**config.mk**
```make
export PLATFORM = asap7
export DESIGN_NAME = shape_encoder_7b_to_3b
export DESIGN_NICKNAME = d
export VERILOG_FILES = /design/src/rtl/shape_pkg.sv /design/src/rtl/shape_match_lut.sv /design/src/rtl/shape_encoder_7b_to_3b.sv
export SDC_FILE = /design/constraint.sdc
export NUM_CORES = 1
export LEC_CHECK = 0
export BUFFER_PORTS_ARGS = -buffer_cell BUFx3_ASAP7_75t_R
export CORE_ASPECT_RATIO = 1.1
export CORE_MARGIN = 1.5
export CORE_UTILIZATION = 55
export CORNER = BC
export CTS_CLUSTER_DIAMETER = 10
export DETAILED_ROUTE_END_ITERATION = 10
export PLACE_DENSITY = 0.8
export SLEW_MARGIN = 15
export SYNTH_ARGS = -nofsm -noshare
export SYNTH_HDL_FRONTEND = slang
export SYNTH_HIERARCHICAL = 1
export SYNTH_MINIMUM_KEEP_SIZE = 0
export SYNTH_SLANG_ARGS = --single-unit
export TNS_END_PERCENT = 1
```
**constraint.sdc**
```tcl
# times in ps, capacitances in fF
create_clock -name Clk -period 590 [get_ports Clk]
set_input_delay 147.5 -clock Clk [delete_from_list [all_inputs] [get_ports Clk]]
set_output_delay 147.5 -clock Clk [all_outputs]
set_load 1 [all_outputs]
```
**src/rtl/shape_pkg.sv**
```systemverilog
// Shared shape constants: segment table for the 3b<->7b shape codec, kind codes, buffer states.
package shape_pkg;
    localparam int SHAPE_W = 7;
    localparam int CODE_W  = 3;
    localparam int KIND_W  = 2;

    // Active-low segment patterns {g..a}, indexed by shape code
    localparam logic [SHAPE_W-1:0] SHAPE_TABLE [8] = '{
        7'b0011100, 7'b0011110, 7'b1011110, 7'b1011111,
        7'b0100011, 7'b0110011, 7'b1110011, 7'b1101111
    };

    localparam logic [SHAPE_W-1:0] SHAPE_BLANK = 7'b1111111;

    localparam logic [KIND_W-1:0] KIND_MATCH   = 2'b00;
    localparam logic [KIND_W-1:0] KIND_BLANK   = 2'b01;
    localparam logic [KIND_W-1:0] KIND_ILLEGAL = 2'b10;

    typedef enum logic [1:0] {
        BUF_EMPTY = 2'd0,
        BUF_ONE   = 2'd1,
        BUF_TWO   = 2'd2
    } buf_state_t;
endpackage

```
**src/rtl/shape_match_lut.sv**
```systemverilog
// Combinational reverse lookup: 7-bit active-low segment pattern -> {code, kind}.
// Unknown patterns report ILLEGAL with code 0; all-dark reports BLANK with code 0.
module shape_match_lut
    import shape_pkg::*;
(
    input  logic [SHAPE_W-1:0] shape,
    output logic [CODE_W-1:0]  code,
    output logic [KIND_W-1:0]  kind
);

    always_comb begin
        code = '0;
        kind = KIND_ILLEGAL;
        if (shape == SHAPE_BLANK) begin
            kind = KIND_BLANK;
        end else begin
            for (int i = 0; i < 8; i++) begin
                if (shape == SHAPE_TABLE[i]) begin
                    code = CODE_W'(i);
                    kind = KIND_MATCH;
                end
            end
        end
    end

endmodule

```
**src/rtl/shape_encoder_7b_to_3b.sv**
```systemverilog
// Shape encoder: classifies segment patterns and queues {code, kind} in a 2-entry registered buffer.
// Build option SHAPE_ENC_BLANK_DROP_EN: BLANK patterns are accepted but never produce an output beat.
module shape_encoder_7b_to_3b
    import shape_pkg::*;
#(
    parameter int CNT_W = 8
) (
    input  logic                Clk,
    input  logic                Rst,
    input  logic [SHAPE_W-1:0]  ShapeIn,
    input  logic                ShapeInValid,
    output logic                ShapeInReady,
    output logic [CODE_W-1:0]   CodeOut,
    output logic [KIND_W-1:0]   CodeKind,
    output logic                CodeValid,
    input  logic                CodeReady,
    output logic [CNT_W-1:0]    IllegalCount,
    output logic                IllegalSeen
);

    logic [CODE_W-1:0] lut_code;
    logic [KIND_W-1:0] lut_kind;
    logic [CODE_W-1:0] tail_code;
    logic [KIND_W-1:0] tail_kind;
    logic              push;
    logic              pop;
    logic              keep;
    buf_state_t        state;

    shape_match_lut u_lut (
        .shape (ShapeIn),
        .code  (lut_code),
        .kind  (lut_kind)
    );

    assign push = ShapeInValid & ShapeInReady;
    assign pop  = CodeValid & CodeReady;

`ifdef SHAPE_ENC_BLANK_DROP_EN
    // Dropped blanks still complete the input handshake but leave the buffer untouched
    assign keep = push && (lut_kind != KIND_BLANK);
`else
    assign keep = push;
`endif

    always_ff @(posedge Clk) begin
        if (Rst) begin
            state        <= BUF_EMPTY;
            ShapeInReady <= 1'b1;
            CodeValid    <= 1'b0;
            CodeOut      <= '0;
            CodeKind     <= KIND_MATCH;
            tail_code    <= '0;
            tail_kind    <= KIND_MATCH;
            IllegalCount <= '0;
            IllegalSeen  <= 1'b0;
        end else begin
            case (state)
                BUF_EMPTY: begin
                    if (keep) begin
                        CodeOut   <= lut_code;
                        CodeKind  <= lut_kind;
                        CodeValid <= 1'b1;
                        state     <= BUF_ONE;
                    end
                end
                BUF_ONE: begin
                    if (keep && !pop) begin
                        tail_code    <= lut_code;
                        tail_kind    <= lut_kind;
                        ShapeInReady <= 1'b0;
                        state        <= BUF_TWO;
                    end else if (pop && !keep) begin
                        CodeValid <= 1'b0;
                        state     <= BUF_EMPTY;
                    end else if (keep && pop) begin
                        CodeOut  <= lut_code;
                        CodeKind <= lut_kind;
                    end
                end
                BUF_TWO: begin
                    if (pop) begin
                        CodeOut      <= tail_code;
                        CodeKind     <= tail_kind;
                        ShapeInReady <= 1'b1;
                        state        <= BUF_ONE;
                    end
                end
                default: begin
                    state        <= BUF_EMPTY;
                    ShapeInReady <= 1'b1;
                    CodeValid    <= 1'b0;
                end
            endcase

            if (push && lut_kind == KIND_ILLEGAL) begin
                IllegalSeen <= 1'b1;
                if (IllegalCount != {CNT_W{1'b1}})
                    IllegalCount <= IllegalCount + 1'b1;
            end
        end
    end

endmodule
```
==> flow_metrics.py, run 1 <==
metrics = {
    "power": {
        "powerDensity_nw_per_um2": 6180,
        "internal-power_mw": 0.0977,
        "comb_power_share_pct": 29.8,
        "vdd.ir_drop.worst_mv": 4.35,
        "pwr-share-clk_pct": 18.5,
        "sw_frac_of_total_pct": 32.5,
        "power_leakage_nw": 14.6,
        "seqPwrFrac_pct": 51.7,
        "switchingPower_mw": 0.0470,
    },
    "timing": {
        "period_minus_slack_ps": 314,
        "setup_violations": 0,
        "slew_headroom_pct": 67.3,
        "hold_violations": 0,
        "finalCritPeriodShare_pct": 53.2,
        "finalSetupTns_ps": 0,
        "max_freq_mhz": 3190,
        "rsz0062_at_grt": "no",
        "skew_ps": 2.37,
        "final_max_slew_viol_count": 0,
        "tightest_slew_ps": 105,
    },
    "placement": {
        "dpl.hpwl_um": 322,
        "port_buffers": 26,
        "place_congestion": 0.501,
        "placed_cells": 233,
    },
    "clock_network": {
        "cts_buffers": 3,
        "cts_resized": 0,
        "cts_setup_buffers": 0,
        "cts_tree": "built",
        "hold_buffers": 0,
        "htreeDepth": 1,
        "clkLatencyLatePin_ps": 35,
        "clock_sinks": 23,
        "clock_path_buffers": 2,
        "path_clk_slew_ps": 28,
        "cts_root_buffer": "BUFx2",
    },
    "detailed_routing": {
        "viasPerCell": 6.92,
        "vias": 1640,
        "firstDrtPassIters": 4,
        "remaining_drc_errors": 0,
        "drt-total-wl_um": 399,
        "ant_nets": 0,
        "wl_per_cell_um": 1.68,
        "drtIter0Drc": 50,
    },
    "floorplanning": {
        "io-pin-count": 27,
        "die_area_um2": 82.7,
        "start_util_pct": 56.9,
        "rows": 23,
        "die_w_um": 8.81,
        "die_h_um": 9.39,
        "coreArea_um2": 35.9,
    },
    "final_layout": {
        "final_cell_mix": "INVx1 (29), BUFx3 (26), DFFHQNx1 (23), OA211x2 (14), AO21x1 (14)",
        "area_delta_synth_final_pct": 14.6,
        "antenna_cells": 0,
        "layout_commonest_cell": "INVx1",
        "nNetsFinal": 203,
        "final_cells": 237,
        "drive_above_1_share_pct": 29.3,
    },
    "yosys": {
        "ys_seq_area_share_pct": 32.9,
        "yosysWarnings": 33,
        "yosys.area.top_type": "DFFHQNx1",
        "async_flop_share_pct": 0,
        "synth_area_um2": 20.4,
        "synth-main-ff-cell": "DFFHQNx1",
        "netlist_instances": 171,
        "syn_avg_cell_area_um2": 0.119,
        "ys_ff_latch": 23,
        "netlist-cell-type-count": 29,
        "syn_nets": 182,
        "synth_top_area_share_pct": 32.9,
        "synth_area_leaders": "DFFHQNx1 (33%), OA211x2 (8.0%), INVx1 (6.2%)",
    },
    "min_path": {
        "hold_path.class": "flop to flop",
    },
    "job": {
        "maxCapViolations": 0,
    },
    "worst_setup_path": {
        "crit_path_end_kind": "flop",
        "crit_path_end": "IllegalCount[4]$_SDFFE_PP0P_",
        "critPathMaxFanout": 10,
        "r2r-start": "state[1]$_SDFFE_PP0P_",
        "rr_endpoint": "tail_code[2]$_SDFFE_PP0P_",
        "cp.required_ps": 625,
        "path_class": "input port to flop",
        "critical_path.startpoint": "ShapeIn[0]",
        "cp.arrival_ps": 349,
        "r2r_slack_ps": 409,
        "rr_worst_depth": 4,
        "cp-start-kind": "input port",
    },
    "global_route": {
        "grt_max_degree": 24,
        "grt_pass1_wl_um": 695,
        "track_usage_pct": 6.25,
        "grt_pass1_vias": 1547,
        "grt_overflow": 0,
    },
    "run_status": {
        "outcome": "complete, no violations",
    },
}
## worst min-delay path by stage
stage	startpoint	end	slack, ps	cells after the start
floorplan	IllegalSeen$_SDFFE_PP0P_	IllegalSeen$_SDFFE_PP0P_	35	1
CTS	IllegalSeen$_SDFFE_PP0P_	IllegalSeen$_SDFFE_PP0P_	39	1
global placement	IllegalSeen$_SDFFE_PP0P_	IllegalSeen$_SDFFE_PP0P_	37	1
global route	IllegalSeen$_SDFFE_PP0P_	IllegalSeen$_SDFFE_PP0P_	40	1
detailed placement	IllegalSeen$_SDFFE_PP0P_	IllegalSeen$_SDFFE_PP0P_	38	1
finish	IllegalSeen$_SDFFE_PP0P_	IllegalSeen$_SDFFE_PP0P_	39	1
## cell usage after synthesis, types with 4 or more instances
cell type  count
INVx1         29
DFFHQNx1      23
AO21x1        14
OA211x2       14
OR3x1         11
AND3x1         8
AND5x1         7
OAI21x1        7
OR4x1          7
OR5x1          7
AOI21x1        5
BUFx2          5
NOR2x1         5
NAND2x1        4
## cell type report
cell class	count	area, um^2
Inverter	31	1.39
Clock buffer	4	0.292
Sequential cell	23	6.71
Tap cell	46	1.34
Multi-Input combinational cell	107	11.4
Fill cell	215	12.5
Timing Repair Buffer	26	2.27
## logic make-up after synthesis
logic type	Yosys count	share of synthesized area [%]
XOR/XNOR	1	0.857
buffers and inverters	41	11.3
AND/OR/NAND/NOR	61	30.1
AO/OA/AOI/OAI	45	24.9
flip-flops	23	32.9
## sequential cells by signal (all words and copies together) (netlist names)
register	flops
CodeKind	2
tail_code	3
CodeValid	1
IllegalSeen	1
CodeOut	3
tail_kind	2
IllegalCount	8
state	2
ShapeInReady	1
## power groups by stage
stage                     Combinational, mW  Clock (mW)  Sequential (mW)
after global routing                 0.0454      0.0281           0.0752
after detailed placement             0.0431           0           0.0771
after floorplan                      0.0394           0           0.0733
final                                0.0432      0.0268           0.0747
after CTS                            0.0432      0.0270           0.0747
after global placement               0.0424           0           0.0769
## metal layers
| layer | wire [um] | track usage, % | up-vias | part of all wire [%] |
|---|---|---|---|---|
| M1 | - | - | 662 | - |
| M2 | 146 | 13.6 | 864 | 37 |
| M3 | 203 | 12.8 | 102 | 51 |
| M4 | 41 | 2.23 | 12 | 10 |
| M5 | 7 | 1.57 | 0 | 1.8 |
| M6 | 0 | 0 | 0 | 0 |
| M7 | 0 | 0 | - | 0 |
## through the flow
step / instance area (um^2) / power (mW) / util (%) / setup WS (ps) / hold slack [ps]
CTS: 23.4 / 0.145 / 65.2 / 277 / 38.8
global placement: 23.1 / 0.119 / 64.4 / 236 / 37.3
floorplan: 20.4 / 0.113 / - / 268 / 35.3
finish: 23.4 / 0.145 / 65.2 / 276 / 38.5
global route: 23.4 / 0.149 / 65.2 / 271 / 40.5
detailed placement: 23.1 / 0.120 / 64.4 / 231 / 37.8
## worst max-delay path, stage by stage
cell and delay [ps]:
BUFx3 14, AND3x1 21, NAND2x1 16, AND4x2 29, INVx1 10, OR4x1 50
OR4x1 33, OA211x2 26
(Power assumes the default switching activity.)
==> inputs of run 2 (changes only) <==
--- a/config.mk
+++ b/config.mk
@@ -5,6 +5,7 @@
 export SDC_FILE = /design/constraint.sdc
 export NUM_CORES = 1
 export LEC_CHECK = 0
+export ABC_AREA = 1
 export BUFFER_PORTS_ARGS = -buffer_cell BUFx3_ASAP7_75t_R
 export CORE_ASPECT_RATIO = 1.1
 export CORE_MARGIN = 1.5
@@ -12,7 +13,7 @@
 export CORNER = BC
 export CTS_CLUSTER_DIAMETER = 10
 export DETAILED_ROUTE_END_ITERATION = 10
-export PLACE_DENSITY = 0.8
+export PLACE_DENSITY = 0.79
 export SLEW_MARGIN = 15
 export SYNTH_ARGS = -nofsm -noshare
 export SYNTH_HDL_FRONTEND = slang
==> constraint.sdc (replaced) <==
# times in ps, capacitances in fF
create_clock -name Clk -period 300 [get_ports Clk]
set_input_delay 75 -clock Clk [delete_from_list [all_inputs] [get_ports Clk]]
set_output_delay 75 -clock Clk [all_outputs]
set_load 1 [all_outputs]
==> run 2 against run 1 <==
Net effect: worst setup slack worse by 180 ps; first-iteration DRC count fell by 78%; utilization up 1.1 points; highest routed layer unchanged.
==> flow_metrics.py, run 2 <==
metrics = {
    "detailed_routing": {
        "remaining_drc_errors": 0,
        "drt-total-wl_um": 348,
        "ant_nets": 0,
        "drtIter0Drc": 11,
        "firstDrtPassIters": 2,
        "viasPerCell": 5.37,
        "vias": 1537,
        "wl_per_cell_um": 1.22,
    },
    "floorplanning": {
        "io-pin-count": 27,
        "coreArea_um2": 43.0,
        "rows": 25,
        "die_area_um2": 94.6,
        "die_h_um": 10.1,
        "start_util_pct": 57.8,
        "die_w_um": 9.41,
    },
    "clock_network": {
        "clkLatencyLatePin_ps": 37,
        "cts_tree": "built",
        "hold_buffers": 0,
        "path_clk_slew_ps": 31,
        "cts_root_buffer": "BUFx2",
        "clock_sinks": 23,
        "clock_path_buffers": 2,
        "htreeDepth": 1,
        "cts_setup_buffers": 0,
        "cts_resized": 0,
        "cts_buffers": 3,
    },
    "timing": {
        "tightest_slew_ps": 92.4,
        "period_minus_slack_ps": 209,
        "hold_violations": 0,
        "finalCritPeriodShare_pct": 69.5,
        "setup_violations": 0,
        "slew_headroom_pct": 71.1,
        "final_max_slew_viol_count": 0,
        "skew_ps": 3.87,
        "finalSetupTns_ps": 0,
        "max_freq_mhz": 4800,
        "rsz0062_at_grt": "no",
    },
    "yosys": {
        "synth_area_um2": 24.9,
        "synth-main-ff-cell": "DFFHQNx1",
        "syn_nets": 222,
        "yosys.area.top_type": "DFFHQNx1",
        "ys_seq_area_share_pct": 27.0,
        "netlist-cell-type-count": 24,
        "ys_ff_latch": 23,
        "syn_avg_cell_area_um2": 0.118,
        "yosysWarnings": 33,
        "async_flop_share_pct": 0,
        "yosysMostFrequentCell": "INVx1",
        "synthTopCellsByCount": "INVx1 (33), NOR2x1 (30), NAND2x1 (26), OAI21x1 (26), DFFHQNx1 (23)",
        "netlist_instances": 211,
        "synth_area_leaders": "DFFHQNx1 (27%), OAI21x1 (12%), NOR2x1 (11%)",
        "synth_top_area_share_pct": 27.0,
    },
    "global_route": {
        "grt_pass1_vias": 1555,
        "grt_pass1_wl_um": 624,
        "grt_max_degree": 20,
        "track_usage_pct": 5.07,
        "grt_overflow": 0,
    },
    "final_layout": {
        "top_regs": "IllegalCount (8), CodeOut (3), tail_code (3)",
        "drive_above_1_share_pct": 31.8,
        "area_delta_synth_final_pct": 14.6,
        "final_cell_mix": "INVx1 (33), NOR2x1 (30), NAND2x1 (26), OAI21x1 (26), BUFx3 (26)",
        "top_register": "IllegalCount",
        "layout_commonest_cell": "INVx1",
        "stdcell_area_um2": 28.5,
        "fillers": 259,
        "nNetsFinal": 248,
        "antenna_cells": 0,
        "largest_reg_flops": 8,
    },
    "min_path": {
        "hp-start": "Rst",
        "hold_end": "state[0]$_SDFFE_PP0P_",
        "hold_path.class": "input port to flop",
        "hold_path_depth": 2,
    },
    "power": {
        "vdd.ir_drop.worst_mv": 1.87,
        "powerDensity_nw_per_um2": 10400,
        "power_leakage_nw": 17.5,
    },
    "worst_setup_path": {
        "r2r-start": "state[0]$_SDFFE_PP0P_",
        "cp.arrival_ps": 236,
        "path_class": "input port to flop",
        "crit_path_end_kind": "flop",
        "cp.required_ps": 327,
        "critPathMaxFanout": 4,
        "r2r_slack_ps": 114,
        "rr_worst_depth": 5,
        "cp-start-kind": "input port",
        "rr_endpoint": "CodeOut[2]$_SDFFE_PP0P_",
        "critical_path.startpoint": "ShapeIn[1]",
    },
    "placement": {
        "placed_area_um2": 28.1,
        "port_buffers": 26,
        "dpl.hpwl_um": 300,
        "place_congestion": 0.499,
    },
    "job": {
        "maxCapViolations": 0,
    },
    "run_status": {
        "outcome": "complete, no violations",
    },
}
-- run 2: cell count changes in the layout (fill, tap and decap cells not counted), sizes merged, moves of 9 or more --
cell	change
NAND2	+30
AO21	-11
OAI21	+19
NOR2	+37
OR3	-13
OA211	-14
INV	+10
OR4	-9
-- run 2: cell type report --
| type | count | area (um^2) | area share (%) |
|---|---|---|---|
| clock buffer | 4 | 0.452 | 1.59 |
| inverter | 41 | 2.01 | 7.06 |
| multi-input combinational | 142 | 15.6 | 54.7 |
| sequential | 23 | 6.71 | 23.5 |
| tap | 50 | 1.46 | 5.12 |
| timing repair buffer | 26 | 2.27 | 7.98 |
-- run 2: stage by stage --
stage	hold WS [ps]	setup WS, ps	utilization, %	total power [mW]	cells
floorplan	42.4	74.7	-	0.211	211
global placement	43.7	51.0	65.2	0.228	282
detailed placement	44.3	48.2	65.2	0.228	282
CTS	43.6	91.2	66.3	0.299	286
global route	42.3	83.4	66.3	0.306	286
finish	44.8	91.5	66.3	0.296	286
-- run 2: report_power, final --
part           internal [mW]  switching [mW]
combinational         0.0357          0.0516
clock                 0.0363          0.0370
sequential             0.128         0.00800
-- run 2: critical path, stage by stage --
cell and delay [ps]:
BUFx3 14, NAND2x2 13, NOR2x1 16, NAND2x2 15
NAND3x2 12, NOR2x2 11, INVx1 12, NOR2x1 10
NAND2x1 15, AOI21x1 21, NOR2x1 11, NOR2x1 8
-- run 2: logic make-up (layout without fill, tap and decap cells) --
kind of cell	Yosys count	in the layout	share of synthesized area (%)
AOI/OAI and AO/OA	45	45	20.5
xor gates and xnor gates	1	1	0.645
buffers and inverters	46	71	10.3
DFF	23	23	27.0
and+or+nand+nor	96	96	41.6
-- run 2: worst max-delay path by stage --
| stage | to | slack [ps] |
|---|---|---|
| floorplan | IllegalCount[0]$_SDFFE_PP0P_ | 75 |
| global placement | IllegalCount[0]$_SDFFE_PP0P_ | 51 |
| detailed placement | IllegalCount[0]$_SDFFE_PP0P_ | 48 |
| CTS | IllegalCount[0]$_SDFFE_PP0P_ | 91 |
| global route | IllegalCount[0]$_SDFFE_PP0P_ | 83 |
| finish | IllegalCount[0]$_SDFFE_PP0P_ | 91 |
-- run 2: routing by layer --
layer  vias to the layer above  GRT usage, %  wire (um)
M7                           -             0          0
M6                           0             0          0
M5                           0          2.25         14
M4                          17          1.73         18
M3                          36          10.6        173
M2                         795          9.95        140
M1                         689             -          -
==> inputs of run 3 (changes only) <==
--- a/config.mk
+++ b/config.mk
@@ -5,11 +5,11 @@
 export SDC_FILE = /design/constraint.sdc
 export NUM_CORES = 1
 export LEC_CHECK = 0
-export ABC_AREA = 1
+export ABC_AREA = 0
 export BUFFER_PORTS_ARGS = -buffer_cell BUFx3_ASAP7_75t_R
 export CORE_ASPECT_RATIO = 1.1
 export CORE_MARGIN = 1.5
-export CORE_UTILIZATION = 55
+export CORE_UTILIZATION = 51
 export CORNER = BC
 export CTS_CLUSTER_DIAMETER = 10
 export DETAILED_ROUTE_END_ITERATION = 10
==> constraint.sdc (replaced) <==
# times in ps, capacitances in fF
create_clock -name Clk -period 180 [get_ports Clk]
set_input_delay 45 -clock Clk [delete_from_list [all_inputs] [get_ports Clk]]
set_output_delay 45 -clock Clk [all_outputs]
set_load 1 [all_outputs]
==> run 3 against run 2 <==
Net effect: the run now ends with negative setup slack unresolved; first-iteration DRC count rose to 5.0 times the previous value; highest routed layer unchanged; sequential share of layout area rose by 2.3 points; utilization rose by 0.66 points; worst setup slack got worse by 95 ps.
==> flow_metrics.py, run 3 (same netlist as run 1, synthesis figures left out) <==
metrics = {
    "run_status": {
        "outcome": "finished with violations",
        "failed_checks": "negative setup slack",
    },
    "clock_network": {
        "path_clk_slew_ps": 28,
        "clock_sinks": 23,
        "clkLatencyLatePin_ps": 35,
        "hold_buffers": 0,
        "cts_tree": "built",
        "cts_buffers": 3,
        "htreeDepth": 1,
        "clock_path_buffers": 2,
        "cts_root_buffer": "BUFx2",
    },
    "floorplanning": {
        "start_util_pct": 52.6,
        "die_h_um": 9.64,
        "io-pin-count": 27,
        "die_w_um": 9.03,
        "die_area_um2": 87.0,
        "rows": 24,
        "coreArea_um2": 38.8,
    },
    "detailed_routing": {
        "remaining_drc_errors": 0,
        "ant_nets": 0,
        "drtIter0Drc": 55,
        "wl_per_cell_um": 1.54,
        "viasPerCell": 6.55,
        "drt-total-wl_um": 410,
        "vias": 1748,
        "firstDrtPassIters": 2,
    },
    "timing": {
        "worst_slack_ps": -4.01,
        "setup_violations": 2,
        "period_minus_slack_ps": 184,
        "max_freq_mhz": 5430,
        "slew_headroom_pct": 81.4,
        "hold_violations": 0,
        "finalCritPeriodShare_pct": 102,
        "tightest_slew_ps": 59.5,
        "skew_ps": 2.41,
        "final_max_slew_viol_count": 0,
        "rsz0062_at_grt": "yes",
        "finalSetupTns_ps": -7.83,
    },
    "min_path": {
        "hold_path.class": "input port to flop",
        "hp-start": "Rst",
        "hold_path_depth": 2,
        "hold_end": "IllegalSeen$_SDFFE_PP0P_",
    },
    "worst_setup_path": {
        "rr_endpoint": "IllegalCount[5]$_SDFFE_PP0P_",
        "crit_path_end_kind": "flop",
        "cp-start-kind": "input port",
        "critPathMaxFanout": 5,
        "r2r-start": "ShapeInReady$_SDFFE_PP1P_",
        "r2r_slack_ps": 16,
        "cp.arrival_ps": 221,
        "critical_path.startpoint": "ShapeIn[0]",
        "cp.required_ps": 217,
        "path_class": "input port to flop",
        "rr_worst_depth": 4,
    },
    "placement": {
        "post-place-ws_ps": -49.1,
        "dpl.hpwl_um": 335,
        "port_buffers": 26,
        "place_congestion": 0.494,
    },
    "global_route": {
        "grt_max_degree": 16,
        "grt_pass1_vias": 1674,
        "grt_overflow": 0,
        "grt_pass1_wl_um": 685,
        "track_usage_pct": 5.97,
    },
    "power": {
        "p_total_mw": 0.502,
        "power_leakage_nw": 17.3,
        "powerDensity_nw_per_um2": 19300,
        "vdd.ir_drop.worst_mv": 4.20,
    },
    "final_layout": {
        "post-route-util_pct": 66.9,
        "top_register": "IllegalCount",
        "final_cell_mix": "BUFx3 (52), INVx1 (28), DFFHQNx1 (23), OA211x2 (14), AO21x1 (14)",
        "top_regs": "IllegalCount (8), CodeOut (3), tail_code (3)",
        "nNetsFinal": 231,
        "largest_reg_flops": 8,
        "fillers": 234,
        "layout_commonest_cell": "BUFx3",
        "antenna_cells": 0,
        "drive_above_1_share_pct": 39.3,
        "area_delta_synth_final_pct": 27.4,
    },
    "job": {
        "maxCapViolations": 0,
    },
}
-- run 3: worst max path at each step --
stage,endpoint,slack [ps],cells after the start
after floorplan,IllegalCount[4]$_SDFFE_PP0P_,-36,8
after global placement,IllegalCount[2]$_SDFFE_PP0P_,-46,9
after detailed placement,IllegalCount[2]$_SDFFE_PP0P_,-49,9
after CTS,IllegalCount[5]$_SDFFE_PP0P_,-3,9
after global routing,IllegalCount[2]$_SDFFE_PP0P_,-8,9
final,IllegalCount[5]$_SDFFE_PP0P_,-4,9
-- run 3: metrics by stage --
stage	cells	hold WS, ps	cell area (um^2)
floorplan	171	35.3	20.4
global placement	262	36.1	25.6
detailed placement	262	37.0	25.6
CTS	267	17.3	26.0
global route	267	16.7	26.0
finish	267	17.4	26.0
-- run 3: repair_timing --
item,CTS,global route
setup buffers,1,0
setup endpoints to repair,5,5
pin swaps,2,1
resized for setup,2,0
-- run 3: cell type report --
cell class                      instances  area (um^2)  share of cell area (%)
Multi-Input combinational cell        107         11.4                    43.9
Sequential cell                        23         6.71                    25.8
Timing Repair Buffer                   54         4.78                    18.4
Inverter                               31         1.40                    5.38
Clock buffer                            4        0.292                    1.12
Tap cell                               48         1.40                    5.38
-- run 3: report_power, final --
part	switching, mW	internal, mW	leakage [nW]
Clock	0.0582	0.0299	0.174
Sequential	0.0142	0.222	3.73
Combinational	0.0874	0.0906	13.4
Total	0.160	0.342	17.3
-- run 3: worst max-delay path, stage by stage --
cell and delay (ps):
BUFx3 12, NAND3x1 13, AO211x2 19, AND4x2 27, INVx2 7, OR4x1 33, BUFx3 19, OR5x1 32
AND3x1 14
-- run 3: per-layer routing --
layer / GRT usage (%) / vias up / wire length [um]
M1: - / 718 / -
M2: 12.5 / 935 / 165
M3: 13.0 / 84 / 208
M4: 1.55 / 11 / 28
M5: 1.71 / 0 / 8
M6: 0 / 0 / 0
M7: 0 / - / 0
